<file path="config.mk">
export PLATFORM = ihp-sg13g2
export DESIGN_NAME = dmem_lsu_ctrl_flat
export DESIGN_NICKNAME = d
export VERILOG_FILES = /design/src/rtl/dmem_lsu_ctrl_if.sv /design/src/rtl/dmem_lsu_ctrl.sv /design/src/flat_wrapper.sv
export SDC_FILE = /design/constraint.sdc
export NUM_CORES = 1
export LEC_CHECK = 0
export BUFFER_PORTS_ARGS = -buffer_cell sg13g2_buf_2
export CAP_MARGIN = 20
export CORE_MARGIN = 25
export CORE_UTILIZATION = 46
export DETAILED_ROUTE_END_ITERATION = 10
export MAX_ROUTING_LAYER = Metal4
export PLACE_DENSITY = 0.79
export SYNTH_ARGS = -nofsm -noshare
export SYNTH_HDL_FRONTEND = slang
export SYNTH_SLANG_ARGS = --single-unit
</file>
<file path="constraint.sdc">
create_clock -name clk -period 1.15 [get_ports clk]
set_input_delay 0.0575 -clock clk [delete_from_list [all_inputs] [get_ports clk]]
set_output_delay 0.0575 -clock clk [all_outputs]
set_load 0.03 [all_outputs]
</file>
<file path="src/rtl/dmem_lsu_ctrl_if.sv">
// CPU-side request/response bus of the data-memory load/store sequencer.
interface dmem_lsu_ctrl_if;
  logic        req_valid;
  logic        req_ready;
  logic        req_we;
  logic [1:0]  req_size;
  logic        req_uns;
  logic [31:0] req_addr;
  logic [31:0] req_wdata;
  logic        rsp_valid;
  logic [31:0] rsp_rdata;
  logic        rsp_err;

  modport master (
    output req_valid, req_we, req_size, req_uns, req_addr, req_wdata,
    input  req_ready, rsp_valid, rsp_rdata, rsp_err
  );

  modport slave (
    input  req_valid, req_we, req_size, req_uns, req_addr, req_wdata,
    output req_ready, rsp_valid, rsp_rdata, rsp_err
  );
endinterface

</file>
<file path="src/rtl/dmem_lsu_ctrl.sv">
// Load/store sequencer: byte/half/word CPU accesses onto a word-only synchronous memory,
// sub-word stores as read-modify-write. Define DMEM_LSU_BOUNDS_CHECK_EN to reject out-of-range addresses.
module dmem_lsu_ctrl #(
  parameter int unsigned MEMORY_SIZE = 2048,
  parameter int unsigned ADDR_WIDTH  = $clog2(MEMORY_SIZE)
) (
  input  logic                  clk,
  input  logic                  rst,
  dmem_lsu_ctrl_if.slave        cpu,
  output logic [ADDR_WIDTH-1:0] mem_addr,
  output logic                  mem_we,
  output logic                  mem_re,
  output logic [31:0]           mem_wdata,
  input  logic [31:0]           mem_rdata
);

  typedef enum logic [2:0] {S_IDLE, S_RD, S_MRG, S_WR, S_ERR} state_t;

  state_t                state, state_nxt;
  logic [ADDR_WIDTH-1:0] addr_r;
  logic [1:0]            lane_r;
  logic [1:0]            size_r;
  logic                  we_r;
  logic                  uns_r;
  logic [31:0]           wdata_r;

  logic        accept;
  logic        misaligned;
  logic        out_of_range;
  logic [7:0]  lane_byte;
  logic [15:0] lane_half;
  logic [31:0] load_ext;
  logic [31:0] merged;

`ifdef DMEM_LSU_BOUNDS_CHECK_EN
  assign out_of_range = |cpu.req_addr[31:ADDR_WIDTH+2];
`else
  logic unused_addr_hi;
  assign unused_addr_hi = ^cpu.req_addr[31:ADDR_WIDTH+2];
  assign out_of_range   = 1'b0;
`endif

  assign accept     = cpu.req_valid && (state == S_IDLE);
  assign misaligned = (cpu.req_size == 2'b11)
                   || ((cpu.req_size == 2'b01) && cpu.req_addr[0])
                   || ((cpu.req_size == 2'b10) && (cpu.req_addr[1:0] != 2'b00));

  always_comb begin
    state_nxt = state;
    unique case (state)
      S_IDLE: begin
        if (accept) begin
          if (misaligned || out_of_range)                  state_nxt = S_ERR;
          else if (cpu.req_we && (cpu.req_size == 2'b10))  state_nxt = S_WR;
          else                                             state_nxt = S_RD;
        end
      end
      S_RD:    state_nxt = S_MRG;
      S_MRG:   state_nxt = we_r ? S_WR : S_IDLE;
      S_WR:    state_nxt = S_IDLE;
      S_ERR:   state_nxt = S_IDLE;
      default: state_nxt = S_IDLE;
    endcase
  end

  // Lane extraction and merge both work on the word returned for the RD cycle.
  always_comb begin
    lane_byte = 8'h00;
    unique case (lane_r)
      2'd0: lane_byte = mem_rdata[7:0];
      2'd1: lane_byte = mem_rdata[15:8];
      2'd2: lane_byte = mem_rdata[23:16];
      2'd3: lane_byte = mem_rdata[31:24];
      default: lane_byte = 8'h00;
    endcase
    lane_half = lane_r[1] ? mem_rdata[31:16] : mem_rdata[15:0];

    load_ext = mem_rdata;
    if (size_r == 2'b00)
      load_ext = {{24{~uns_r & lane_byte[7]}}, lane_byte};
    else if (size_r == 2'b01)
      load_ext = {{16{~uns_r & lane_half[15]}}, lane_half};

    merged = mem_rdata;
    if (size_r == 2'b00) begin
      unique case (lane_r)
        2'd0: merged[7:0]   = wdata_r[7:0];
        2'd1: merged[15:8]  = wdata_r[7:0];
        2'd2: merged[23:16] = wdata_r[7:0];
        2'd3: merged[31:24] = wdata_r[7:0];
        default: merged = mem_rdata;
      endcase
    end else if (size_r == 2'b01) begin
      if (lane_r[1]) merged[31:16] = wdata_r[15:0];
      else           merged[15:0]  = wdata_r[15:0];
    end else begin
      merged = wdata_r;
    end
  end

  always_comb begin
    cpu.req_ready = (state == S_IDLE);
    mem_addr      = addr_r;
    mem_re        = (state == S_RD);
    mem_we        = (state == S_WR);
    mem_wdata     = (state == S_WR) ? wdata_r : '0;
    cpu.rsp_valid = ((state == S_MRG) && !we_r) || (state == S_WR) || (state == S_ERR);
    cpu.rsp_err   = (state == S_ERR);
    cpu.rsp_rdata = ((state == S_MRG) && !we_r) ? load_ext : '0;
  end

  always_ff @(posedge clk) begin
    if (rst) begin
      state   <= S_IDLE;
      addr_r  <= '0;
      lane_r  <= '0;
      size_r  <= '0;
      we_r    <= 1'b0;
      uns_r   <= 1'b0;
      wdata_r <= '0;
    end else begin
      state <= state_nxt;
      if (accept) begin
        addr_r  <= cpu.req_addr[ADDR_WIDTH+1:2];
        lane_r  <= cpu.req_addr[1:0];
        size_r  <= cpu.req_size;
        we_r    <= cpu.req_we;
        uns_r   <= cpu.req_uns;
        wdata_r <= cpu.req_wdata;
      end else if ((state == S_MRG) && we_r) begin
        wdata_r <= merged;
      end
    end
  end

endmodule

</file>
<file path="src/flat_wrapper.sv">
// flat-port wrapper written by rule: the top's interface ports become plain ports
module dmem_lsu_ctrl_flat 
#(
  parameter int unsigned MEMORY_SIZE = 2048,
  parameter int unsigned ADDR_WIDTH  = $clog2(MEMORY_SIZE)
)
  (clk, rst, mem_addr, mem_we, mem_re, mem_wdata, mem_rdata, cpu_req_valid, cpu_req_we, cpu_req_size, cpu_req_uns, cpu_req_addr, cpu_req_wdata, cpu_req_ready, cpu_rsp_valid, cpu_rsp_rdata, cpu_rsp_err);
  dmem_lsu_ctrl_if cpu_i ();
  input  logic clk;
  input  logic rst;
  output logic [ADDR_WIDTH-1:0] mem_addr;
  output logic mem_we;
  output logic mem_re;
  output logic [31:0] mem_wdata;
  input  logic [31:0] mem_rdata;
  input wire logic [$bits(cpu_i.req_valid)-1:0] cpu_req_valid;
  input wire logic [$bits(cpu_i.req_we)-1:0] cpu_req_we;
  input wire logic [$bits(cpu_i.req_size)-1:0] cpu_req_size;
  input wire logic [$bits(cpu_i.req_uns)-1:0] cpu_req_uns;
  input wire logic [$bits(cpu_i.req_addr)-1:0] cpu_req_addr;
  input wire logic [$bits(cpu_i.req_wdata)-1:0] cpu_req_wdata;
  output wire logic [$bits(cpu_i.req_ready)-1:0] cpu_req_ready;
  output wire logic [$bits(cpu_i.rsp_valid)-1:0] cpu_rsp_valid;
  output wire logic [$bits(cpu_i.rsp_rdata)-1:0] cpu_rsp_rdata;
  output wire logic [$bits(cpu_i.rsp_err)-1:0] cpu_rsp_err;
  assign cpu_i.req_valid = cpu_req_valid;
  assign cpu_i.req_we = cpu_req_we;
  assign cpu_i.req_size = cpu_req_size;
  assign cpu_i.req_uns = cpu_req_uns;
  assign cpu_i.req_addr = cpu_req_addr;
  assign cpu_i.req_wdata = cpu_req_wdata;
  assign cpu_req_ready = cpu_i.req_ready;
  assign cpu_rsp_valid = cpu_i.rsp_valid;
  assign cpu_rsp_rdata = cpu_i.rsp_rdata;
  assign cpu_rsp_err = cpu_i.rsp_err;
  dmem_lsu_ctrl #(.MEMORY_SIZE(MEMORY_SIZE), .ADDR_WIDTH(ADDR_WIDTH)) u_core (.clk(clk), .rst(rst), .cpu(cpu_i), .mem_addr(mem_addr), .mem_we(mem_we), .mem_re(mem_re), .mem_wdata(mem_wdata), .mem_rdata(mem_rdata));
endmodule
</file>
# After elaboration in Yosys (flattened, before gate mapping)
# Index checks and enable logic that the tools add are counted.
dict set report op_classes {
  n_addsub 0
  multipliers 0
  div 0
  magnitude_cmp 0
  n_eq_ne 13
  shifts 0
  muxes 21
  bitwise_logic 3
  reduce_logical 21
}
# cell n
set ops {}
lappend ops {{32-bit two-way mux} 8}
lappend ops {{16-bit two-way mux} 3}
lappend ops {{8-bit two-way mux} 4}
lappend ops {{8-bit case mux with 4 select lines} 1}
lappend ops {{3-bit case mux with 3 select lines} 1}
lappend ops {{2-bit == test (second input constant)} 4}
lappend ops {{2-bit by 1-bit == test with 1-bit output (second input constant)} 3}
lappend ops {{3-bit by 2-bit == test with 1-bit output (second input constant)} 2}
lappend ops {{1-bit logical AND} 6}
lappend ops {{3-bit two-way mux} 2}
lappend ops {{3-bit nonzero test} 2}
lappend ops {{2-bit logical NOT} 2}
lappend ops {{1-bit logical OR} 4}
lappend ops {{2-bit two-way mux} 2}
lappend ops {{4-bit AND reduction} 1}
lappend ops {{2-bit nonzero test} 2}
lappend ops {{3-bit by 1-bit == test with 1-bit output (second input constant)} 1}
lappend ops {{3-bit == test (second input constant)} 1}
lappend ops {{3-bit logical NOT} 1}
lappend ops {{3-bit by 2-bit inequality test with 1-bit output (second input constant)} 1}
lappend ops {{3-bit AND reduction} 1}
lappend ops {{1-bit bitwise AND} 2}
lappend ops {{2-bit by 1-bit inequality test with 1-bit output (second input constant)} 1}
lappend ops {{2-bit AND reduction} 1}
lappend ops {{other kinds (2)} 2}
dict set report word_totals {
  register_bits 52
  latchBits 0
  ram_bits 0
  rom_bits 0
  in_bits 103
  output_inout_bits 80
  elab_cells 67
  mem_count 0
}

# Depth between registers and ports, before layout
# Gate-level depths: netlist (run 1).
dict set report logic_depth {
  word_depth 7
  ltp_mapped 9
  ltp_nobuf 5
}

# Worst setup path after synthesis (run 1)
# Ideal clock, no wire load.
dict set report synth_path {
  kind {reg2out}
  start {register u_core.size_r[1]}
  end {output cpu_rsp_rdata[21]}
  arrival_time_ns 1.039
  required_ns 1.092
  slack_ns 0.054
  path_stages_with_launch 7
  path_buffers 4
  cell_sequence {dfrbpq_1 -> buf_16 -> buf_1 -> or4_1 -> buf_4 -> buf_2 -> a21oi_1}
}
dict set report synth_between {
  elab_chain_len 4
  word_cells_on_any_way 5
  classes_between {eq/ne: 1; mux: 3; reduce/logical: 1}
}
# element line
set synth_rtl {}
lappend synth_rtl {{start: declaration} dmem_lsu_ctrl.sv:22} ;# logic [1:0] size_r;
lappend synth_rtl {{start signal: assignment} dmem_lsu_ctrl.sv:126} ;# size_r <= cpu.req_size;
lappend synth_rtl {{2-bit by 1-bit == test with 1-bit output} dmem_lsu_ctrl.sv:81} ;# else if (size_r == 2'b01)
lappend synth_rtl {{32-bit two-way mux} dmem_lsu_ctrl.sv:81}
lappend synth_rtl {{32-bit two-way mux *} dmem_lsu_ctrl.sv:79} ;# if (size_r == 2'b00)
lappend synth_rtl {{32-bit two-way mux *} dmem_lsu_ctrl.sv:109} ;# cpu.rsp_rdata = ((state == S_MRG) && !we_r) ? load_ext : '0;
lappend synth_rtl {{end: declaration} flat_wrapper.sv:24} ;# output wire logic [$bits(cpu_i.rsp_rdata)-1:0] cpu_rsp_rdata;
# Mark *: on every way between the ends. The rest lies on a longest branch, timed or not.

# Worst setup path after layout (run 1)
dict set report layout_path {
  start {register u_core.lane_r[1]}
  end {output cpu_rsp_rdata[31]}
}
dict set report layout_between {
  elab_chain_len 5
  word_cells_on_any_way 11
  classes_between {eq/ne: 3; mux: 5; bitwise: 2; reduce/logical: 1}
}
# element line
set layout_rtl {}
lappend layout_rtl {{start: declaration} dmem_lsu_ctrl.sv:21} ;# logic [1:0] lane_r;
lappend layout_rtl {{start signal: assignment} dmem_lsu_ctrl.sv:125} ;# lane_r <= cpu.req_addr[1:0];
lappend layout_rtl {{2-bit == test, or another cell as far along} dmem_lsu_ctrl.sv:69} ;# unique case (lane_r)
lappend layout_rtl {{8-bit case mux with 4 select lines / 1-bit bitwise AND (equally long branches)} {dmem_lsu_ctrl.sv:69, dmem_lsu_ctrl.sv:82}}
lappend layout_rtl {{1-bit bitwise AND / 32-bit two-way mux (equally long branches)} {dmem_lsu_ctrl.sv:80, dmem_lsu_ctrl.sv:81}}
lappend layout_rtl {{32-bit two-way mux *} dmem_lsu_ctrl.sv:79}
lappend layout_rtl {{32-bit two-way mux *} dmem_lsu_ctrl.sv:109}
# Marked as above.

==> flow_summary_export.csv, run 1 <==
group,metric,value,unit
timing,setup_ws,-0.2117,ns
timing,worst_pin_slew,0.2458,ns
power,switchingPower,1.130,mW
setup_path,endpoint_kind,"primary output",
synthesis,synthTopCellsByArea,"dfrbpq_1, nand2_1, a21oi_1",
floorplanning,die_area,30830,um2
timing,max_slew_margin,0.9020,
detailed_routing,routed_via_density,6.013,
timing,period_share,1.184,
cts,ctsHtreeMaxLevel,3,
floorplanning,coreArea,15100,um2
setup_path,worstPathMaxFanout,8,
synthesis,synth_top_cell_by_area,"dfrbpq_1",
timing,whs,0.01323,ns
global_routing,globalRouteOverflowTotal,0,
place,place.gp.congestion,0.7493,
floorplanning,die_h,175.6,um
power,power.total,4.617,mW
detailed_routing,ant_nets,0,
detailed_routing,drt-total-wl,25.02,mm
setup_path,cp.required,1.09,ns
setup_path,cp-start-kind,"flip-flop",
floorplanning,start_util,0.4805,
cts,clock-sinks,52,
finish,area_growth,54.55,%
setup_path,worst_r2r_path_depth,10,
finish,n_antenna_cell,0,
synthesis,synthFlopType,"dfrbpq_1",
status,outcome,"finished, violations left",
global_routing,grt_util_all_layers,0.1406,
global_routing,grt_pass1_wl,35.19,mm
setup_path,r2r_setup_slack,-0.07,ns
place,pre_cts_ws,-0.03992,ns
synthesis,synthCells,523,
setup_path,r2r-end,"u_core.wdata_r[24]$_SDFFE_PP0P_",
hold_path,hold_depth,3,
synthesis,synth.avg_cell_area,13.87,um2
global_routing,grt_max_degree,9,
flow_run,drv_cap,0,
timing,maxSlewViolCount,0,
setup_path,max_stage_delay,0.23,ns
detailed_routing,wl_per_cell,30.55,um
synthesis,synth_seq_area_share,0.3512,
cts,clkSlewWorstSetupHoldPaths,0.05,ns
cts,insertion_delay,0.24,ns
timing,setup_violations,39,
cts,clockBufferDepth,2,
cts,cts_made_buffers,9,
power,sequentialPowerShare,0.586,
synthesis,synth_top_area_frac,0.3512,
hold_path,hp-class,"in2reg",
power,power_density,411.8,nW/um2
power,switching_share,0.2447,
setup_path,crit_path_top_delay_cell,"dfrbpq_2",
floorplanning,tap-cell-count,0,
timing,skew,0.008445,ns
floorplanning,die_w,175.6,um
global_routing,grt_pass1_vias,4785,
synthesis,syn_area,7254,um2
synthesis,netlist-cell-type-count,36,
setup_path,crit_chain,"mux2_1, buf_1, a21oi_2, or4_1, buf_8, buf_16, a21oi_2, buf_8",
finish,final-seq-area,2560,um2
detailed_routing,drc,0,
setup_path,r2r_start,"u_core.size_r[0]$_SDFFE_PP0P_",
timing,period_minus_slack,1.362,ns
power,clockPowerShare,0.157,
place,dpl.cell_count,753,
detailed_routing,drt-pass1-iter-count,4,
place,io_buffers,163,
place,dp_hpwl,18.66,mm
status,violations,"negative setup slack",
power,power.internal,3.487,mW
power,p_comb_frac,0.257,
setup_path,crit_type,"reg2out",
synthesis,ys.warnings.count,1,
timing,drv_fanout,0,
power,vdd_ir_drop_max,6.855,mV
cts,clock-root-buffer,"buf_4",
hold_path,hp-start,"cpu_req_wdata[9]",
finish,nets,920,
power,p_leak,361.7,nW
finish,instances_no_fill,819,
floorplanning,io-pin-count,183,
synthesis,yosys_register_bits,52,
floorplanning,num_rows,32,
setup_path,crit_arrival,1.30,ns
global_routing,antenna_found_initial,0,
detailed_routing,drt_iter0_drc,399,
finish,drive_above_1_share,0.3553,
setup_path,cp-startpoint,"u_core.lane_r[1]$_SDFFE_PP0P_",
timing,hold_viol,0,
hold_path,min_delay_worst_endpoint,"u_core.wdata_r[9]$_SDFFE_PP0P_",
finish,multiInputGateArea,4030,um2
finish,fillCellCount,655,
timing,rsz0062_at_grt,"yes",
cts,cts_tree,"done",
detailed_routing,via_count,4925,
timing,max_freq,0.7344,GHz
[stage by stage]
stage / instance area, um2 / utilization / setup TNS, ns
floorplan: 7624 / - / 0
global placement: 9005 / 0.5965 / 0
detailed placement: 9005 / 0.5965 / -0.4003
CTS: 10460 / 0.6931 / -4.175
global route: 11210 / 0.7427 / -11.05
finish: 11210 / 0.7427 / -5.724
[how the worst max path moves through the flow]
stage / endpoint / slack, ns / cells past startpoint
finish: cpu_rsp_rdata[31] / -0.21 / 8
global route: cpu_rsp_rdata[31] / -0.28 / 8
CTS: cpu_rsp_rdata[6] / -0.13 / 7
detailed placement: u_core.wdata_r[10]$_SDFFE_PP0P_ / -0.04 / 4
global placement: u_core.wdata_r[10]$_SDFFE_PP0P_ / 0.002 / 4
floorplan: cpu_rsp_rdata[21] / 0.05 / 6
[synth_stat cells, types with 11 or more instances]
library cell	instances
a21oi_1	62
a221oi_1	16
a22oi_1	15
and2_1	41
buf_1	18
buf_2	13
buf_8	13
dfrbpq_1	52
inv_1	20
mux2_1	18
nand2_1	84
nand2b_1	11
nor2_1	35
nor3_1	21
o21ai_1	30
[cell type report]
class / instances / share of cell area
clock buffers: 9 / 0.01165
inverters: 21 / 0.01133
clock inverters: 4 / 0.001942
multi-input cells: 395 / 0.3594
tie cells: 52 / 0.03366
repair buffers: 286 / 0.3536
flip-flops and latches: 52 / 0.2284
[power by group through the flow]
stage          sequential [mW]  combinational, mW  clock, mW
2_1_floorplan             2.71              0.610          0
5_1_grt                   2.71               1.27      0.815
6_report                  2.70               1.19      0.725
3_5_place_dp              2.73              0.885          0
4_1_cts                   2.70               1.06      0.736
3_3_place_gp              2.72              0.858          0
[worst max-delay path: cells and delay by family (launching register included)]
kind                   cells  cell delay [ns]
buffers and inverters      4             0.37
flip-flops                 1             0.23
AND/OR/NAND/NOR            1             0.18
multiplexers               1             0.16
AO/OA/AOI/OAI              2             0.13
[cells by family (layout without fill, tap and decap cells)]
| logic type | after synthesis | count (layout) | synth area share |
|---|---|---|---|
| other cells | 1 | 52 | 0.001001 |
| compound gates | 132 | 132 | 0.1873 |
| simple gates | 245 | 245 | 0.2982 |
| buf+inv | 75 | 320 | 0.1173 |
| flops | 52 | 52 | 0.3512 |
| mux | 18 | 18 | 0.04503 |
[flip-flops by register name (all words and copies together) (netlist names)]
register,flops
u_core.uns_r,1
u_core.lane_r,2
u_core.we_r,1
u_core.state,3
u_core.size_r,2
u_core.mem_addr,11
u_core.wdata_r,32
[repair_timing]
action / in CTS / in global routing
gates resized for setup: 138 / 76
pin swaps: 19 / 24
setup buffers: 14 / 16
endpoints found under the setup margin: 82 / 108
hold endpoints to repair: 21 / 5
hold buffers: 21 / 4
[cells in the final DEF (no fill, tap or decap), types with 30 or more instances in the layout]
cell type,instances
a21oi_1,37
a21oi_2,33
and2_1,38
buf_1,54
buf_2,116
buf_8,77
dfrbpq_1,45
nand2_1,82
nor2_1,34
o21ai_1,30
tiehi,52
[layer usage]
| metal | GRT usage | wire length [um] | vias up |
|---|---|---|---|
| Metal5 | - | 0 | - |
| Metal2 | 0.2460 | 12350 | 2277 |
| Metal4 | 0.01011 | 2011 | 0 |
| Metal1 | - | - | 2349 |
| Metal3 | 0.1602 | 10660 | 299 |
No activity file was read; power rests on OpenSTA's default activity.
==> inputs of run 2 (changes only) <==
--- a/config.mk
+++ b/config.mk
@@ -5,13 +5,14 @@
 export SDC_FILE = /design/constraint.sdc
 export NUM_CORES = 1
 export LEC_CHECK = 0
-export BUFFER_PORTS_ARGS = -buffer_cell sg13g2_buf_2
 export CAP_MARGIN = 20
 export CORE_MARGIN = 25
-export CORE_UTILIZATION = 46
+export CORE_UTILIZATION = 50
 export DETAILED_ROUTE_END_ITERATION = 10
+export DONT_BUFFER_PORTS = 1
+export GPL_ROUTABILITY_DRIVEN = 0
 export MAX_ROUTING_LAYER = Metal4
-export PLACE_DENSITY = 0.79
+export PLACE_DENSITY = 0.69
 export SYNTH_ARGS = -nofsm -noshare
 export SYNTH_HDL_FRONTEND = slang
 export SYNTH_SLANG_ARGS = --single-unit
==> run 2 against run 1 <==
The run still ends with negative setup slack unresolved. Sequential share of layout area up 2.3 points. Highest routed layer unchanged. Clock power shrank 2%. Clock-buffer cell count stayed put. Routed wire length decreased by 4.8%. Sequential power about the same.
==> flow_summary_export.csv, run 2 (synthesized netlist as in run 1, its figures left out) <==
group,metric,value,unit
timing,setup_violations,47,
timing,hold_viol,0,
finish,nets,821,
finish,n_antenna_cell,0,
floorplanning,start_util,0.5159,
flow_run,drv_cap,0,
setup_path,crit_type,"reg2out",
timing,rsz0062_at_grt,"yes",
detailed_routing,via_count,4493,
setup_path,endpoint_kind,"primary output",
detailed_routing,routed_via_density,6.240,
status,outcome,"finished, violations left",
finish,drive_above_1_share,0.2861,
timing,period_minus_slack,1.348,ns
finish,fin_util,0.7239,
detailed_routing,drt_iter0_drc,368,
floorplanning,die_w,170.5,um
finish,final_common_cell,"nand2_1",
power,power_density,441.5,nW/um2
timing,setup_ws,-0.1985,ns
timing,whs,0.03057,ns
timing,period_share,1.173,
global_routing,grt_pass1_wl,33.13,mm
status,violations,"negative setup slack",
cts,clock-root-buffer,"buf_4",
detailed_routing,ant_nets,0,
place,io_buffers,0,
global_routing,antenna_found_initial,0,
cts,cts_made_buffers,9,
power,p_leak,343.9,nW
setup_path,cp-start-kind,"flip-flop",
detailed_routing,drc,0,
floorplanning,tap-cell-count,0,
floorplanning,coreArea,14060,um2
finish,area_growth,40.32,%
timing,drv_fanout,0,
detailed_routing,wl_per_cell,33.09,um
finish,fillCellCount,619,
timing,maxSlewViolCount,0,
place,dp_hpwl,17.36,mm
floorplanning,die_area,29050,um2
setup_path,r2r_setup_slack,-0.05,ns
cts,ctsHtreeMaxLevel,3,
cts,insertion_delay,0.24,ns
global_routing,grt_pass1_vias,4310,
finish,largest_register_ffs,32,
hold_path,hp-class,"in2reg",
power,power.total,4.493,mW
setup_path,crit_arrival,1.29,ns
global_routing,grt_max_degree,43,
detailed_routing,drt-pass1-iter-count,4,
finish,top_register,"u_core.wdata_r",
timing,worst_pin_slew,0.2971,ns
timing,max_slew_margin,0.8815,
floorplanning,io-pin-count,183,
global_routing,globalRouteOverflowTotal,0,
finish,final_cell_mix,"nand2_1, buf_8, buf_1, dlygate4sd3_1, tiehi",
cts,cts_tree,"done",
floorplanning,num_rows,31,
global_routing,grt_util_all_layers,0.1438,
floorplanning,die_h,170.5,um
cts,clkSlewWorstSetupHoldPaths,0.05,ns
power,vdd_ir_drop_max,7.528,mV
timing,skew,0.006571,ns
detailed_routing,drt-total-wl,23.82,mm
setup_path,worstPathMaxFanout,6,
cts,clock-sinks,52,
setup_path,cp.required,1.09,ns
timing,max_freq,0.7416,GHz
cts,clockBufferDepth,2,
==> run 2: final cells by class <==
class                      instances  area [um2]  area share
multi-input combinational        395        4150      0.4077
timing repair buffer             187        2812      0.2763
sequential                        52        2560      0.2515
tie                               52       377.4     0.03708
clock buffer                       9       130.6     0.01283
inverter                          21       127.0     0.01248
clock inverter                     4       21.77    0.002139
==> run 2: metal layers <==
metal / global-route usage / wire length (um) / up-vias / share of wire
Metal5: - / 0 / - / 0
Metal1: - / - / 2160 / -
Metal3: 0.1466 / 9470 / 204 / 0.40
Metal2: 0.2797 / 12890 / 2129 / 0.54
Metal4: 0.004378 / 1467 / 0 / 0.062
==> run 2: metrics by stage <==
| step | TNS [ns] | worst slack (ns) | std cells | instance area [um2] |
|---|---|---|---|---|
| floorplan | 0 | 0.05373 | 574 | 7624 |
| global placement | -0.1088 | -0.01670 | 616 | 8208 |
| detailed placement | -0.4957 | -0.07070 | 616 | 8208 |
| CTS | -3.436 | -0.1320 | 700 | 9858 |
| global route | -8.563 | -0.2751 | 720 | 10180 |
| finish | -5.314 | -0.1985 | 720 | 10180 |
==> run 2: repair_timing <==
| item | in CTS | in global routing |
|---|---|---|
| hold buffers | 52 | 0 |
| pin swaps | 21 | 34 |
| resized for setup | 105 | 32 |
| setup endpoints to repair | 74 | 108 |
| endpoints found under the hold margin | 51 | 0 |
| setup buffers | 19 | 15 |
==> run 2: path summary, 6_finish.rpt <==
path	start	to	cells after the start
worst min register to register	u_core.wdata_r[21]$_SDFFE_PP0P_	u_core.wdata_r[21]$_SDFFE_PP0P_	2
worst max register to register	u_core.size_r[0]$_SDFFE_PP0P_	u_core.wdata_r[21]$_SDFFE_PP0P_	8
worst max-delay path	u_core.size_r[0]$_SDFFE_PP0P_	cpu_rsp_rdata[8]	8
worst min-delay path	mem_rdata[11]	u_core.wdata_r[11]$_SDFFE_PP0P_	3
==> run 2: critical path: stages (launching register included) <==
cell      delay (ns)
dfrbpq_2        0.22
buf_2           0.09
nor2_2          0.13
buf_8           0.12
nand2_2         0.05
or2_2           0.16
buf_8           0.10
a21oi_2         0.08
buf_8           0.10
==> run 2: power by group <==
| part | total, mW | internal, mW | switching (mW) |
|---|---|---|---|
| registers | 2.73 | 2.62 | 0.116 |
| clock network | 0.713 | 0.300 | 0.413 |
| logic | 1.05 | 0.507 | 0.540 |
| total | 4.49 | 3.42 | 1.07 |
